--- src/rtl/fetch_prefetch_unit_pkg.sv ---
// Shared types for the instruction fetch stage: word type, FIFO entry layout,
// ARM word size and the wait-state FSM encoding.
package fetch_prefetch_unit_pkg;

  typedef logic [31:0] word_t;

  typedef struct packed {
    word_t pc;
    word_t instr;
  } fetch_entry_t;

  localparam int unsigned ARM_INSTR_BYTES = 4;

  typedef enum logic {
    ST_FETCH = 1'b0,
    ST_WAIT  = 1'b1
  } fetch_state_t;

  // Next sequential instruction address; wraps naturally at 2^32.
  function automatic word_t next_pc(input word_t pc);
    return pc + word_t'(ARM_INSTR_BYTES);
  endfunction

endpackage

--- src/rtl/bus_if.sv ---
// Simple memory bus between a master (fetch) and the memory slave (MMU).
interface Bus_if;
  import fetch_prefetch_unit_pkg::*;

  word_t addr;
  word_t wdata;
  word_t rdata;
  logic  read_en;
  logic  write_en;

  modport Master_side (
    output addr,
    output wdata,
    output read_en,
    output write_en,
    input  rdata
  );

  modport Slave_side (
    input  addr,
    input  wdata,
    input  read_en,
    input  write_en,
    output rdata
  );
endinterface

--- src/rtl/fetch_prefetch_unit_fifo.sv ---
// fetch_fifo: synchronous FIFO of {pc, instr} entries. Clear wins over push
// and pop; push while full is accepted only when a pop frees the slot in the
// same cycle. Pointers wrap modulo DEPTH, so DEPTH need not be a power of two.
module fetch_fifo
  import fetch_prefetch_unit_pkg::*;
#(
  parameter int unsigned DEPTH = 4,
  localparam int unsigned CW = $clog2(DEPTH + 1),
  localparam int unsigned PW = (DEPTH > 1) ? $clog2(DEPTH) : 1
) (
  input  logic         clk,
  input  logic         reset,
  input  logic         clear_i,
  input  logic         push_i,
  input  fetch_entry_t push_data_i,
  input  logic         pop_i,
  output fetch_entry_t head_o,
  output logic         full_o,
  output logic         empty_o,
  output logic [CW-1:0] count_o
);

  fetch_entry_t mem_q [DEPTH];
  logic [PW-1:0] wr_ptr_q, rd_ptr_q;
  logic [CW-1:0] count_q, count_d;
  logic          push_eff, pop_eff;

  function automatic logic [PW-1:0] ptr_inc(input logic [PW-1:0] p);
    return (p == PW'(DEPTH - 1)) ? '0 : p + 1'b1;
  endfunction

  assign full_o   = (count_q == CW'(DEPTH));
  assign empty_o  = (count_q == '0);
  assign count_o  = count_q;
  assign head_o   = mem_q[rd_ptr_q];

  assign pop_eff  = pop_i & ~empty_o;
  assign push_eff = push_i & (~full_o | pop_eff);

  // Occupancy bookkeeping: simultaneous push and pop leaves count unchanged.
  always_comb begin
    count_d = count_q;
    case ({push_eff, pop_eff})
      2'b10:   count_d = count_q + 1'b1;
      2'b01:   count_d = count_q - 1'b1;
      default: count_d = count_q;
    endcase
  end

  // Pointer and count registers; clear discards everything in one cycle.
  always_ff @(posedge clk) begin
    if (reset || clear_i) begin
      wr_ptr_q <= '0;
      rd_ptr_q <= '0;
      count_q  <= '0;
    end else begin
      if (push_eff) wr_ptr_q <= ptr_inc(wr_ptr_q);
      if (pop_eff)  rd_ptr_q <= ptr_inc(rd_ptr_q);
      count_q <= count_d;
    end
  end

  // Entry storage; contents need no reset since validity is tracked by count.
  always_ff @(posedge clk) begin
    if (push_eff && !clear_i && !reset) begin
      mem_q[wr_ptr_q] <= push_data_i;
    end
  end

endmodule

--- src/rtl/fetch_prefetch_unit.sv ---
// fetch_prefetch_unit: streams sequential ARM words from fetch_pc into a
// prefetch FIFO and hands {pc, instr} to decode over valid/ready.
// Optional build macro FETCH_WAITSTATE_EN adds a WAIT state that holds each
// read for WAIT_CYCLES extra bus cycles; without it every read is zero-wait.
module fetch_prefetch_unit
  import fetch_prefetch_unit_pkg::*;
#(
  parameter int unsigned DEPTH       = 4,
  parameter word_t       RESET_PC    = 32'h0000_0000,
  parameter int unsigned WAIT_CYCLES = 2
) (
  input  logic   clk,
  input  logic   reset,
  Bus_if.Master_side bus,
  input  logic   bus_grant,
  input  logic   flush,
  input  word_t  flush_addr,
  output logic   out_valid,
  input  logic   out_ready,
  output word_t  out_instr,
  output word_t  out_pc
);

  localparam int unsigned CW = $clog2(DEPTH + 1);

  word_t         fetch_pc_q, fetch_pc_d;
  logic [CW-1:0] count;
  logic          fifo_full, fifo_empty;
  logic          pop_req, slot_ok, issue;
  logic          read_en, capture;
  fetch_entry_t  push_entry, head_entry;

  assign out_valid = ~fifo_empty;
  assign out_instr = head_entry.instr;
  assign out_pc    = head_entry.pc;
  assign pop_req   = out_valid & out_ready;

  // A new read may start if a slot is free now or is being freed by a pop.
  assign slot_ok = (count < CW'(DEPTH)) | pop_req;
  assign issue   = ~reset & bus_grant & ~flush & slot_ok;

  assign bus.addr     = fetch_pc_q;
  assign bus.read_en  = read_en;
  assign bus.write_en = 1'b0;
  assign bus.wdata    = '0;

  assign push_entry.pc    = fetch_pc_q;
  assign push_entry.instr = bus.rdata;

`ifdef FETCH_WAITSTATE_EN
  localparam int unsigned WCW = (WAIT_CYCLES > 1) ? $clog2(WAIT_CYCLES) : 1;

  fetch_state_t   state_q;
  logic [WCW-1:0] wait_cnt_q;
  logic           wait_live, wait_last;

  // In WAIT the read stays up only while granted and not flushed.
  assign wait_live = ~reset & bus_grant & ~flush;
  assign wait_last = (int'(wait_cnt_q) == int'(WAIT_CYCLES) - 1);

  // Bus request and capture strobe derived from the current FSM state.
  always_comb begin
    read_en = 1'b0;
    capture = 1'b0;
    if (state_q == ST_FETCH) begin
      read_en = issue;
      capture = issue & (WAIT_CYCLES == 0);
    end else begin
      read_en = wait_live;
      capture = wait_live & wait_last;
    end
  end

  // Wait-state FSM: one outstanding read, aborted by grant loss or flush.
  always_ff @(posedge clk) begin
    if (reset) begin
      state_q    <= ST_FETCH;
      wait_cnt_q <= '0;
    end else begin
      case (state_q)
        ST_FETCH: begin
          wait_cnt_q <= '0;
          if (issue && (WAIT_CYCLES != 0)) state_q <= ST_WAIT;
        end
        default: begin
          if (!wait_live || wait_last) begin
            state_q    <= ST_FETCH;
            wait_cnt_q <= '0;
          end else begin
            wait_cnt_q <= wait_cnt_q + 1'b1;
          end
        end
      endcase
    end
  end
`else
  logic unused_wait_cfg;
  assign unused_wait_cfg = ^WAIT_CYCLES;

  // Zero-wait: data returns in the request cycle and is pushed at the edge.
  always_comb begin
    read_en = issue;
    capture = issue;
  end
`endif

  // Next fetch address: flush redirect beats sequential advance.
  always_comb begin
    fetch_pc_d = fetch_pc_q;
    if (flush)        fetch_pc_d = {flush_addr[31:2], 2'b00};
    else if (capture) fetch_pc_d = next_pc(fetch_pc_q);
  end

  // Fetch address register.
  always_ff @(posedge clk) begin
    if (reset) fetch_pc_q <= RESET_PC;
    else       fetch_pc_q <= fetch_pc_d;
  end

  logic unused_misc;
  assign unused_misc = ^{fifo_full, flush_addr[1:0]};

  fetch_fifo #(.DEPTH(DEPTH)) u_fifo (
    .clk         (clk),
    .reset       (reset),
    .clear_i     (flush),
    .push_i      (capture),
    .push_data_i (push_entry),
    .pop_i       (pop_req),
    .head_o      (head_entry),
    .full_o      (fifo_full),
    .empty_o     (fifo_empty),
    .count_o     (count)
  );

endmodule
--- src/flat_wrapper.sv ---
// flat-port wrapper written by rule: the top's interface ports become plain ports
module fetch_prefetch_unit_flat import fetch_prefetch_unit_pkg::*;
#(
  parameter int unsigned DEPTH       = 4,
  parameter word_t       RESET_PC    = 32'h0000_0000,
  parameter int unsigned WAIT_CYCLES = 2
)
  (clk, reset, bus_grant, flush, flush_addr, out_valid, out_ready, out_instr, out_pc, bus_addr, bus_wdata, bus_read_en, bus_write_en, bus_rdata);
  Bus_if bus_i ();
  input  logic clk;
  input  logic reset;
  input  logic bus_grant;
  input  logic flush;
  input  word_t flush_addr;
  output logic out_valid;
  input  logic out_ready;
  output word_t out_instr;
  output word_t out_pc;
  output wire logic [$bits(bus_i.addr)-1:0] bus_addr;
  output wire logic [$bits(bus_i.wdata)-1:0] bus_wdata;
  output wire logic [$bits(bus_i.read_en)-1:0] bus_read_en;
  output wire logic [$bits(bus_i.write_en)-1:0] bus_write_en;
  input wire logic [$bits(bus_i.rdata)-1:0] bus_rdata;
  assign bus_addr = bus_i.addr;
  assign bus_wdata = bus_i.wdata;
  assign bus_read_en = bus_i.read_en;
  assign bus_write_en = bus_i.write_en;
  assign bus_i.rdata = bus_rdata;
  fetch_prefetch_unit #(.DEPTH(DEPTH), .RESET_PC(RESET_PC), .WAIT_CYCLES(WAIT_CYCLES)) u_core (.clk(clk), .reset(reset), .bus(bus_i), .bus_grant(bus_grant), .flush(flush), .flush_addr(flush_addr), .out_valid(out_valid), .out_ready(out_ready), .out_instr(out_instr), .out_pc(out_pc));
endmodule
--- config.mk ---
export PLATFORM = ihp-sg13g2
export DESIGN_NAME = fetch_prefetch_unit_flat
export DESIGN_NICKNAME = d
export VERILOG_FILES = /design/src/rtl/fetch_prefetch_unit_pkg.sv /design/src/rtl/bus_if.sv /design/src/rtl/fetch_prefetch_unit_fifo.sv /design/src/rtl/fetch_prefetch_unit.sv /design/src/flat_wrapper.sv
export SDC_FILE = /design/constraint.sdc
export NUM_CORES = 1
export LEC_CHECK = 0
export ABC_AREA = 1
export ABC_CLOCK_PERIOD_IN_PS = 2880
export BUFFER_PORTS_ARGS = -buffer_cell sg13g2_buf_4
export CAP_MARGIN = 20
export CORE_UTILIZATION = 45
export DETAILED_ROUTE_END_ITERATION = 8
export HOLD_SLACK_MARGIN = 0.05
export MAX_ROUTING_LAYER = Metal4
export PLACE_DENSITY_LB_ADDON = 0.05
export SLEW_MARGIN = 20
export SYNTH_ARGS = -nofsm -noshare
export SYNTH_HDL_FRONTEND = slang
export SYNTH_SLANG_ARGS = --single-unit
--- constraint.sdc ---
create_clock -name clk -period 2.88 [get_ports clk]
set_input_delay 0.432 -clock clk [delete_from_list [all_inputs] [get_ports clk]]
set_output_delay 0.432 -clock clk [all_outputs]
set_load 0.03 [all_outputs]
== After elaboration in Yosys (flattened, before gate mapping) ==
Memories as Yosys holds them, arrays and structs flattened. A register that Yosys moved wholly into a read port is not among the register bits.
Index checks and enable logic that the tools add are counted.

* Bits of input ports: 69
* Bits in writable memories: 256
* Output and inout bits: 131
* Memories: 1
* Word-level logic and storage cells: 47
* Flip-flop bits (word level): 39

{| class="wikitable"
|+ Memory list
! memory !! words !! bits a word !! read ports !! clocked after Yosys merged registers in !! write ports !! line !! text
|-
| u_core.u_fifo.mem_q || 4 || 64 || 1 || 1 || 1 || fetch_prefetch_unit_fifo.sv:23 || <nowiki>fetch_entry_t mem_q [DEPTH];</nowiki>
|}

* Mux-type cells: 9
* Equal/unequal tests: 5
* Magnitude comparators: 1
* Bitwise operators: 12
* Reduce and logical (&&, ||, !) cells: 9
* Add/sub/neg operators: 5

{| class="wikitable"
|+ Operators by type and width
! operator !! count
|-
| $mux W32 || 2
|-
| $add A32 B3 Y32 const B || 1
|-
| $mux W2 || 4
|-
| $and A1 B1 Y1 || 6
|-
| $eq A2 B2 Y1 const B || 3
|-
| $pmux W3 S2 || 1
|-
| $add A2 B1 Y2 const B || 2
|-
| $not A1 Y1 || 4
|-
| $reduce_bool A2 Y1 || 2
|-
| $add A3 B1 Y3 const B || 1
|-
| $eq A3 B3 Y1 const B || 1
|-
| $logic_not A3 Y1 || 1
|-
| $lt A3 B3 Y1 const B || 1
|-
| $sub A3 B1 Y3 const B || 1
|-
| $eq A2 B1 Y1 const B || 1
|-
| $logic_and A1 B1 Y1 || 2
|-
| $logic_not A1 Y1 || 2
|-
| $mux W1 || 2
|-
| $or A1 B1 Y1 || 2
|-
| $reduce_or A2 Y1 || 1
|-
| $logic_or A1 B1 Y1 || 1
|}

== Longest topological paths before layout ==
Gate-level depths: netlist (run 1).

* Word-level depth: 10
* Gate-level depth with buffers: 17
* Mapped depth without buffers: 16

== Hierarchy ==
From an unflattened synthesis (run 1), not the netlist that was laid out.

* Cell total of the unflattened synthesis: 1580
* Area total of the unflattened synthesis: 27287.0 µm²

{| class="wikitable"
|+ Modules (own cells, without submodules)
! module !! cells each !! seq. area each (µm²) !! area an instance (µm²) !! times used
|-
| fetch_fifo || 1319 || 12982.0 || 23813.4 || 1
|-
| fetch_prefetch_unit || 261 || 1469.7 || 3473.6 || 1
|}

== Worst setup path after synthesis (run 1) ==
OpenSTA, ideal clock, no wires.

* Kind: flip-flop to flip-flop
* Start point: register u_core.fetch_pc_q[4] (netlist: u_core.bus.addr[4])
* End point: register u_core.fetch_pc_q[31] (netlist: u_core.bus.addr[31])
* Setup slack: 0.533 ns
* Cell stages (with the launch flop): 18
* Data arrival time: 2.223 ns
* Library setup time: 0.124 ns
* Path buffers: 1
* Cell sequence: dfrbpq_1 inv_2 nor3_2 nand4_1 nor3_2 nand4_1 nor3_2 nand4_1 nor3_2 nand3_1 nor3_2 nand3_1 buf_4 nor3_2 nand2_2 nand2_1 nand3_1 a21oi_2

* Longest elaborated chain between the ends: 3

{| class="wikitable"
|+ Ends and longest elaborated chain
! element !! line !! text
|-
| start, declared || fetch_prefetch_unit.sv:26 || <nowiki>word_t fetch_pc_q, fetch_pc_d;</nowiki>
|-
| start signal, assigned || fetch_prefetch_unit.sv:117 || <nowiki>else fetch_pc_q <= fetch_pc_d;</nowiki>
|-
| $add A32 B3 Y32 || fetch_prefetch_unit_pkg.sv:21 || <nowiki>return pc + word_t'(ARM_INSTR_BYTES);</nowiki>
|-
| $mux W32 || fetch_prefetch_unit.sv:111 || <nowiki>else if (capture) fetch_pc_d = next_pc(fetch_pc_q);</nowiki>
|-
| $mux W32 || fetch_prefetch_unit.sv:110 || <nowiki>if (flush) fetch_pc_d = {flush_addr[31:2], 2'b00};</nowiki>
|}

Every way passes these cells. The select of a mux whose other input is x is not followed.
A chain may end at the register's enable or synchronous reset.

== Final worst setup path (run 1) ==
* Start point: register u_core.fetch_pc_q[4] (netlist: u_core.bus.addr[4])
* End point: register u_core.fetch_pc_q[30] (netlist: u_core.bus.addr[30])

The elaborated chain is that of the path after synthesis.

==> impl_metrics.json, run 1 <==
{
  "worstPathCellList": "inv_2 > nor3_2 > nand4_1 > nor3_2 > nand4_1 > buf_2 > nor3_2 > nand4_1 > buf_2 > nor3_2 > nand3_1 > nor3_2 > nand3_1 > nor3_2 > inv_1 > nand2_2 > nand3_1 > a21oi_2",
  "reg2reg_from": "u_core.bus.addr[4]",
  "critPathCaptureType": "flop",
  "path_max_fanout": 6,
  "critPathTopFamily": "simple AND/OR/NAND/NOR gates",
  "wire_per_inst_um": 22.9,
  "setup_tns_ns": 0,
  "reg2regPathDepth": 18,
  "area_growth_pct": 28.5,
  "post-place-ws_ns": 0.130,
  "crit_buf_inv": 4,
  "grt_pass1_wl_um": 75200,
  "core_area_mm2": 0.0524,
  "route.detailed.drc": 0,
  "dieArea_mm2": 0.0710,
  "grt_pass1_vias": 11741,
  "reg2reg_slack_ns": 0.32,
  "crit_required_ns": 3.06,
  "fin_crit_sh_pct": 89.0,
  "syn-instance-count": 1519,
  "groute.usage.overall_pct": 12.0,
  "min_path_type": "flop to flop",
  "cellLeakagePower_nw": 1510,
  "start_util_pct": 46.1,
  "drt-vias-per-instance": 5.33,
  "finalWirelength_um": 47500,
  "rows": 60,
  "grt_overflow_total": 0,
  "min_path_cells": 2,
  "htreeDepth": 3,
  "hp-start": "u_core.u_fifo.mem_q[2][8]",
  "fmax_mhz": 390,
  "cts-root-buf": "buf_8",
  "nFillCells": 2832,
  "hold_buffers": 0,
  "finalSetupViolCount": 0,
  "cpPeakStageDelay_ns": 0.22,
  "worst_slack_ns": 0.316,
  "ios": 200,
  "clkPwrFrac_pct": 34.2,
  "via_count": 11039,
  "slew_headroom_pct": 85.8,
  "critPathKind": "flop to flop",
  "fin_util_pct": 59.2,
  "yosys_warnings": 1,
  "cts_buffer_depth": 3,
  "p_sw_w": 0.00173,
  "n_tap_cell": 0,
  "cp.arrival_ns": 2.74,
  "max_slew.worst_pin.slew_ns": 0.356,
  "postRouteAntennaNets": 0,
  "insertion_delay_ns": 0.31,
  "clkTransAtPathRegs_ns": 0.03,
  "power_frac_comb_pct": 8.0,
  "crit_top_cell": "nor3_2",
  "power_w": 0.00997,
  "cap_violations": 0,
  "min_period_ns": 2.56,
  "cts_resized": 0,
  "cts_buffers": 45,
  "synth_area_per_cell_um2": 15.9,
  "grt_max_degree": 9,
  "gp_congestion": 0.680,
  "cts_tree": "done",
  "synth_seq_area_share_pct": 58.3,
  "dieHeight_um": 267,
  "synth.cell_area_mm2": 0.0241,
  "min_to": "u_core.u_fifo.mem_q[2][8]",
  "stdcell_count": 2072,
  "post-cts-setup-buffers": 0,
  "drive_gt1_share_pct": 11.4,
  "place_hpwl_um": 36700,
  "finalHoldViolations": 0,
  "die_w_um": 267,
  "cp-start-kind": "flop",
  "antenna_found_initial": 0,
  "rsz0062_at_grt": "false",
  "fin_nets": 2138,
  "synth_cell_type_count": 24,
  "drtPass1Iterations": 4,
  "drv_slew": 0,
  "first_iter_violations": 361,
  "outcome": "finished clean",
  "port_buffers": 160,
  "p_int_w": 0.00824,
  "worstReg2RegEnd": "u_core.bus.addr[30]",
  "irDropWorstVdd_v": 0.00514,
  "critPathSlowestCell": "dfrbpq_1",
  "clock_sinks": 287,
  "fin_worst_skew_ns": 0.00933,
  "pwr-share-seq_pct": 57.8,
  "p_per_area_mw_per_mm2": 322,
  "drv_fanout": 0,
  "place_inst": 2017,
  "swShare_pct": 17.4,
  "n_antenna_cell": 0,
  "ys_ff_latch": 287
}
==> how the worst max path moves through the flow <==
stage,from,to,cells after the start
6_report,u_core.bus.addr[4],u_core.bus.addr[30],18
3_5_place_dp,u_core.bus.addr[4],u_core.bus.addr[31],16
3_3_place_gp,u_core.bus.addr[4],u_core.bus.addr[30],16
5_1_grt,u_core.bus.addr[4],u_core.bus.addr[30],18
2_1_floorplan,u_core.bus.addr[4],u_core.bus.addr[31],17
4_1_cts,u_core.bus.addr[4],u_core.bus.addr[31],16
==> cell type report <==
type | count | area, µm² | share of cell area, %
clock inverter | 1 | 5.44 | 0.0176
tie | 324 | 2350 | 7.59
inverter | 89 | 492 | 1.59
clock buffer | 49 | 2030 | 6.54
sequential | 287 | 14100 | 45.4
multi-input combinational | 993 | 8460 | 27.3
timing repair buffer | 329 | 3590 | 11.6
==> layout by cell type (no fill, tap or decap), drive strengths merged <==
| cell | Yosys | routed |
|---|---|---|
| tiehi | 1 | 287 |
| nor3 | 11 | 11 |
| a221oi | 2 | 2 |
| o21ai | 254 | 254 |
| nand4 | 3 | 3 |
| nand3 | 29 | 29 |
| nor2b | 4 | 4 |
| tielo | 1 | 37 |
| a21oi | 155 | 155 |
| a22oi | 90 | 90 |
| nand2b | 4 | 4 |
| nand2 | 413 | 413 |
| nor2 | 26 | 26 |
| inv | 89 | 90 |
| xnor2 | 1 | 1 |
| dfrbpq | 287 | 287 |
| nor4 | 1 | 1 |
| buf | 148 | 378 |
==> cells by family (layout without fill, tap and decap cells) <==
family	after synthesis	count (layout)	share of synthesized area, %
flip-flops	287	287	58.3
AO/OA/AOI/OAI	501	501	19.6
AND/OR/NAND/NOR	491	491	15.4
buffers and inverters	237	468	6.56
other	2	324	0.0602
XOR/XNOR	1	1	0.0602
==> through the flow <==
stage,hold slack (ns),cell area [µm²]
after global placement,0.277,28900
after CTS,0.267,31000
after global routing,0.267,31000
after floorplan,0.268,26500
after detailed placement,0.281,28900
final,0.286,31000
==> Yosys cell counts <==
cell	instances	area share [%]
a21oi_1	153	5.8
a21oi_2	2	0.12
a221oi_1	2	0.12
a22oi_1	90	4.0
buf_1	145	4.4
buf_2	1	0.038
buf_4	2	0.12
dfrbpq_1	287	58
inv_1	85	1.9
inv_2	4	0.12
nand2_1	410	12
nand2_2	3	0.14
nand2b_1	4	0.15
nand3_1	29	1.1
nand4_1	3	0.14
nor2_1	26	0.78
nor2b_1	4	0.15
nor3_1	5	0.19
nor3_2	6	0.41
nor4_1	1	0.045
o21ai_1	254	9.6
tiehi	1	0.030
tielo	1	0.030
xnor2_1	1	0.060
==> layer usage <==
metal	vias up	wire length (µm)	part of all wire (%)	global-route usage, %
Metal1	6074	-	-	-
Metal4	0	477	1.0	0
Metal5	-	0	0	-
Metal3	87	22400	47	14.9
Metal2	4878	24700	52	20.1
==> state kept, by name (all words and copies together), names as in the netlist, named ones only <==
| name | flops |
|---|---|
| u_core.u_fifo.mem_q | 248 |
| u_core.bus.addr | 30 |
| u_core.u_fifo.count_o | 3 |
| u_core.u_fifo.rd_ptr_q | 2 |
| u_core.u_fifo.wr_ptr_q | 2 |
==> power by group through the flow <==
stage / clock network (W) / logic, W / registers (W)
3_3_place_gp: 0 / 0.000790 / 0.00580
3_5_place_dp: 0 / 0.000797 / 0.00581
5_1_grt: 0.00359 / 0.000875 / 0.00578
2_1_floorplan: 0 / 0.000453 / 0.00581
4_1_cts: 0.00345 / 0.000801 / 0.00576
6_report: 0.00341 / 0.000793 / 0.00576
==> worst min-delay path, delay by kind of cell (launching register included) <==
kind               cells  cell delay (ns)
AOI/OAI and AO/OA      1             0.04
DFF                    1             0.17
and+or+nand+nor        1             0.04
No activity file was read; power rests on OpenSTA's default activity.
==> run 2, diff against run 1 <==
--- a/config.mk
+++ b/config.mk
@@ -6,7 +6,7 @@
 export NUM_CORES = 1
 export LEC_CHECK = 0
 export ABC_AREA = 1
-export ABC_CLOCK_PERIOD_IN_PS = 2880
+export ABC_CLOCK_PERIOD_IN_PS = 2950
 export BUFFER_PORTS_ARGS = -buffer_cell sg13g2_buf_4
 export CAP_MARGIN = 20
 export CORE_UTILIZATION = 45
==> constraint.sdc (replaced) <==
create_clock -name clk -period 2.95 [get_ports clk]
set_input_delay 0.4425 -clock clk [delete_from_list [all_inputs] [get_ports clk]]
set_output_delay 0.4425 -clock clk [all_outputs]
set_load 0.03 [all_outputs]
==> run 2 against run 1 <==
  * Critical path depth decreased by 1
  * Sequential power shrank 2%
  * First-iteration DRC count up 19%
  * Clock skew decreased by 0.0032 ns
  * Total power shrank 2.3%
  * Global-route usage shrank 0.055 points
  * Maximum frequency down 4.1%
  * Worst hold slack better by 0.00085 ns
  * Clock-buffer cell count unchanged
  * Cell count hardly changed
  * Clock power shrank 2%
  * Critical path type unchanged
  * Largest cell class unchanged
  * Largest power group unchanged
==> impl_metrics.json, run 2 (synthesis gave the netlist of run 1 again) <==
{
  "outcome": "finished clean",
  "max_slew.worst_pin.slew_ns": 0.314,
  "fin_worst_skew_ns": 0.00618,
  "n_tap_cell": 0,
  "post-cts-setup-buffers": 0,
  "cap_violations": 0,
  "irDropWorstVdd_v": 0.0121,
  "rows": 60,
  "htreeDepth": 3,
  "critPathKind": "flop to flop",
  "clkTransAtPathRegs_ns": 0.03,
  "cts_buffer_depth": 3,
  "n_antenna_cell": 0,
  "final_common_cell": "nand2_1",
  "cp.arrival_ns": 2.85,
  "critPathCaptureType": "flop",
  "dieArea_mm2": 0.0710,
  "postRouteAntennaNets": 0,
  "worstPathCellList": "inv_2 > nor3_2 > nand4_1 > nor3_2 > nand4_1 > buf_2 > nor3_2 > nand4_1 > nor3_2 > nand3_1 > nor3_2 > nand3_1 > nor3_2 > nand2_2 > nand2_1 > nand3_1 > a21oi_2",
  "crit_buf_inv": 2,
  "critPathTopFamily": "simple AND/OR/NAND/NOR gates",
  "dieHeight_um": 267,
  "crit_top_cell": "nor3_2",
  "critPathSlowestCell": "nand4_1",
  "hold_buffers": 0,
  "rsz0062_at_grt": "false",
  "insertion_delay_ns": 0.31,
  "core_area_mm2": 0.0524,
  "fmax_mhz": 374,
  "finalWirelength_um": 47200,
  "path_max_fanout": 6,
  "drv_fanout": 0,
  "first_iter_violations": 431,
  "drtPass1Iterations": 4,
  "drive_gt1_share_pct": 11.6,
  "cts-root-buf": "buf_8",
  "cellLeakagePower_nw": 1500,
  "cts_tree": "done",
  "grt_max_degree": 9,
  "slew_headroom_pct": 87.5,
  "die_w_um": 267,
  "start_util_pct": 46.1,
  "place_hpwl_um": 36800,
  "route.detailed.drc": 0,
  "drv_slew": 0,
  "cpPeakStageDelay_ns": 0.25,
  "regMostFlops": "u_core.u_fifo.mem_q",
  "dr_wl_metal4_um": 523,
  "min_path_type": "flop to flop",
  "p_per_area_mw_per_mm2": 314,
  "metal3_length_um": 22200,
  "finalHoldViolations": 0,
  "fin_crit_sh_pct": 90.7,
  "grt_overflow_total": 0,
  "cts_buffers": 45,
  "fin_nets": 2140,
  "via_count": 11108,
  "gp_congestion": 0.675,
  "drt-vias-per-instance": 5.36,
  "min_period_ns": 2.67,
  "ios": 200,
  "antenna_found_initial": 0,
  "groute.usage.overall_pct": 11.9,
  "largest_register_ffs": 248,
  "grt_pass1_vias": 11851,
  "wl_metal2_um": 24500,
  "crit_required_ns": 3.12,
  "clock_sinks": 287,
  "mostFrequentLayoutCells": "nand2_1 (410), dfrbpq_1 (287), tiehi (287)",
  "grt_pass1_wl_um": 75000,
  "cts_resized": 0,
  "port_buffers": 160,
  "setup_tns_ns": 0,
  "wire_per_inst_um": 22.8,
  "whs_ns": 0.287,
  "area_growth_pct": 28.6,
  "finalSetupViolCount": 0,
  "cp-start-kind": "flop"
}
## run 2: changes by cell type in the layout (fill, tap and decap cells not counted)
cell   delta
buf_1     -2
buf_2     +2
buf_4     +2
## run 2: final timing paths
kind                                            startpoint                         end  slack [ns]  cells past startpoint
worst max-delay path                    u_core.bus.addr[4]         u_core.bus.addr[31]        0.28                     17
worst min-delay path            u_core.u_fifo.mem_q[1][63]  u_core.u_fifo.mem_q[1][63]        0.29                      2
worst min register to register  u_core.u_fifo.mem_q[1][63]  u_core.u_fifo.mem_q[1][63]        0.29                      2
worst max register to register          u_core.bus.addr[4]         u_core.bus.addr[31]        0.28                     17
## run 2: metrics by stage
stage / instances / total power (W) / setup slack, ns / area (µm²) / utilization (%)
6_report: 2074 / 0.00974 / 0.276 / 31000 / 59.2
5_1_grt: 2074 / 0.0100 / 0.0210 / 31000 / 59.2
4_1_cts: 2072 / 0.00978 / 0.208 / 31000 / 59.2
3_5_place_dp: 2022 / 0.00645 / 0.230 / 29000 / 55.3
3_3_place_gp: 2022 / 0.00644 / 0.327 / 29000 / 55.3
2_1_floorplan: 1841 / 0.00611 / 0.603 / 26500 / -
## run 2: report_power, final
| part | total (W) | internal, W | switching (W) |
|---|---|---|---|
| clock network | 0.00333 | 0.00219 | 0.00115 |
| logic | 0.000776 | 0.000302 | 0.000474 |
| registers | 0.00563 | 0.00555 | 0.0000774 |
| total | 0.00974 | 0.00804 | 0.00170 |
## run 2: metal layers
layer,global-route usage (%),share of wire (%),vias to the layer above
Metal1,-,-,6083
Metal2,20.2,52,4931
Metal3,14.8,47,94
Metal4,0.0120,1.1,0
Metal5,-,0,-
## run 2: final cells by class
cell class / count / area (µm²)
Fill cell: 2838 / 21300
Sequential cell: 287 / 14100
Multi-Input combinational cell: 993 / 8460
Timing Repair Buffer: 331 / 3630
Tie cell: 324 / 2350
Clock buffer: 49 / 2030
Inverter: 89 / 492
Clock inverter: 1 / 5.44
## run 2: tightest hold or removal path, stage by stage, from the launching register on
cell and delay [ns]:
dfrbpq_1 0.17, nand2_1 0.04, o21ai_1 0.04
==> run 3, diff against run 2 <==
--- a/config.mk
+++ b/config.mk
@@ -5,7 +5,6 @@
 export SDC_FILE = /design/constraint.sdc
 export NUM_CORES = 1
 export LEC_CHECK = 0
-export ABC_AREA = 1
 export ABC_CLOCK_PERIOD_IN_PS = 2950
 export BUFFER_PORTS_ARGS = -buffer_cell sg13g2_buf_4
 export CAP_MARGIN = 20
==> run 3 against run 2 <==
  * First-iteration DRC count down 37%
  * Area after synthesis up 3.1%
  * Register-to-register slack better by 0.84 ns
  * Via count down 27%
==> impl_metrics.json, run 3 <==
{
  "metal3_length_um": 20700,
  "min_path_type": "flop to flop",
  "ys_ff_latch": 287,
  "cts-root-buf": "buf_8",
  "p_sw_w": 0.00179,
  "critPathSlowestCell": "dfrbpq_1",
  "core_area_mm2": 0.0541,
  "nFillCells": 2712,
  "grt_pass1_wl_um": 68100,
  "drv_slew": 0,
  "cap_violations": 0,
  "synth_seq_area_share_pct": 56.5,
  "rsz0062_at_grt": "false",
  "grt_overflow_total": 0,
  "cp.arrival_ns": 1.72,
  "fin_nets": 1534,
  "gp_congestion": 0.653,
  "insertion_delay_ns": 0.31,
  "cts_resized": 0,
  "synth_area_per_cell_um2": 25.6,
  "finalHoldViolations": 0,
  "cts_buffer_depth": 3,
  "rows": 61,
  "drtPass1Iterations": 4,
  "htreeDepth": 3,
  "dieArea_mm2": 0.0729,
  "pwr-share-seq_pct": 57.4,
  "groute.usage.overall_pct": 11.2,
  "via_count": 8160,
  "synthTopCellsByArea": "dfrbpq_1 (57%), mux2_1 (18%), mux4_1 (9.5%)",
  "area_growth_pct": 23.6,
  "wl_metal2_um": 24100,
  "power_frac_comb_pct": 10.2,
  "post-cts-setup-buffers": 0,
  "worstPathCellList": "buf_2 > buf_1 > mux4_1 > buf_4",
  "ios": 200,
  "stdcell_count": 1468,
  "n_tap_cell": 0,
  "dieHeight_um": 270,
  "synth_top_area_cell": "dfrbpq_1",
  "fin_worst_skew_ns": 0.00679,
  "irDropWorstVdd_v": 0.00538,
  "fmax_mhz": 463,
  "n_antenna_cell": 0,
  "fin_util_pct": 56.8,
  "start_util_pct": 46.0,
  "regMostFlops": "u_core.u_fifo.mem_q",
  "critPathKind": "flop to output port",
  "cellLeakagePower_nw": 1680,
  "grt_pass1_vias": 9178,
  "clkPwrFrac_pct": 32.4,
  "synth_cell_type_count": 37,
  "use_metal2_pct": 19.2,
  "outcome": "finished clean",
  "dr_wl_metal4_um": 308,
  "postRouteAntennaNets": 0,
  "drt-vias-per-instance": 5.56,
  "clock_sinks": 287,
  "port_buffers": 160,
  "synth_commonest_cells": "dfrbpq_1 (287), mux2_1 (249), buf_1 (71), mux4_1 (62), nand2_1 (45)",
  "syn-instance-count": 971,
  "p_int_w": 0.00853,
  "max_slew.worst_pin.slew_ns": 0.705,
  "place_inst": 1418,
  "cpPeakStageDelay_ns": 0.39,
  "cts_tree": "done",
  "grt_use_metal3_pct": 13.6,
  "antenna_found_initial": 0,
  "wire_per_inst_um": 30.7,
  "finalSetupViolCount": 0,
  "synth.most_common_cell": "dfrbpq_1",
  "route.detailed.drc": 0,
  "cp-start-kind": "flop",
  "drive_gt1_share_pct": 15.9,
  "top_usage_layer": "Metal2",
  "die_w_um": 270,
  "path_max_fanout": 8,
  "setup_tns_ns": 0,
  "min_period_ns": 2.16,
  "largest_register_ffs": 248,
  "reg2reg_slack_ns": 1.12,
  "clkTransAtPathRegs_ns": 0.03,
  "p_per_area_mw_per_mm2": 336,
  "grt_max_degree": 9,
  "place_hpwl_um": 34200,
  "slew_headroom_pct": 71.9,
  "synth.cell_area_mm2": 0.0249,
  "hold_buffers": 0,
  "ys.flop_type": "dfrbpq_1",
  "gr-usage-metal4_pct": 0,
  "swShare_pct": 17.3,
  "mostFrequentLayoutCells": "dfrbpq_1 (287), tiehi (287), mux2_1 (249)",
  "cts_buffers": 45,
  "crit_required_ns": 2.51,
  "drv_fanout": 0,
  "fin_crit_sh_pct": 73.3,
  "first_iter_violations": 272,
  "synthDominantCellAreaShare_pct": 56.5,
  "critPathCaptureType": "output port",
  "finalWirelength_um": 45000,
  "yosys_warnings": 1
}
[run 3: kinds of logic (layout without fill, tap and decap cells)]
group                  Yosys count  after routing  share of synthesized area [%]
multiplexers                   315            315                           28.0
flip-flops                     287            287                           56.5
AND/OR/NAND/NOR                151            151                           5.57
buffers and inverters          145            320                           6.77
AO/OA/AOI/OAI                   53             53                           2.03
XOR/XNOR                        18             18                           1.05
other                            2            324                         0.0584
[run 3: layout make-up]
class                           instances  area, µm²  area share [%]
Clock inverter                          1       5.44          0.0177
Sequential cell                       287      14100            45.7
Inverter                               11       65.3           0.213
Tie cell                              324       2350            7.65
Clock buffer                           49       2030            6.59
Timing Repair Buffer                  259       3110            10.1
Multi-Input combinational cell        537       9110            29.6
[run 3: final timing paths]
path,startpoint,endpoint,cells past startpoint
worst max register to register,u_core.u_fifo.count_o[2],u_core.u_fifo.mem_q[2][36],6
worst min register to register,u_core.u_fifo.mem_q[1][55],u_core.u_fifo.mem_q[1][55],2
worst max-delay path,flop,out_instr[16],4
worst min-delay path,u_core.u_fifo.mem_q[1][55],u_core.u_fifo.mem_q[1][55],2
[run 3: worst max-delay path: cells and delay by family (launching register included)]
kind / cells / cell delay, ns
mux: 1 / 0.34
flops: 1 / 0.39
buf+inv: 3 / 0.68
[run 3: per-stage QoR]
step / hold WS [ns] / instance area [µm²] / total power [W] / setup WS [ns]
finish: 0.292 / 30700 / 0.0103 / 0.789
global route: 0.275 / 30700 / 0.0106 / 0.640
CTS: 0.285 / 30700 / 0.0104 / 0.708
detailed placement: 0.283 / 28700 / 0.00704 / 0.707
global placement: 0.277 / 28700 / 0.00703 / 0.686
floorplan: 0.262 / 27200 / 0.00664 / 1.43
[run 3: per-layer routing]
layer   up-vias  part of all wire, %
Metal1     4425                    -
Metal2     3685                   53
Metal3       50                   46
Metal4        0                 0.68
Metal5        -                    0
[run 3: power groups by stage]
stage          Sequential, W  Combinational [W]  Clock (W)
6_report             0.00593            0.00106    0.00334
5_1_grt              0.00596            0.00114    0.00353
4_1_cts              0.00593            0.00107    0.00339
3_5_place_dp         0.00598            0.00106          0
3_3_place_gp         0.00597            0.00106          0
2_1_floorplan        0.00593           0.000704          0
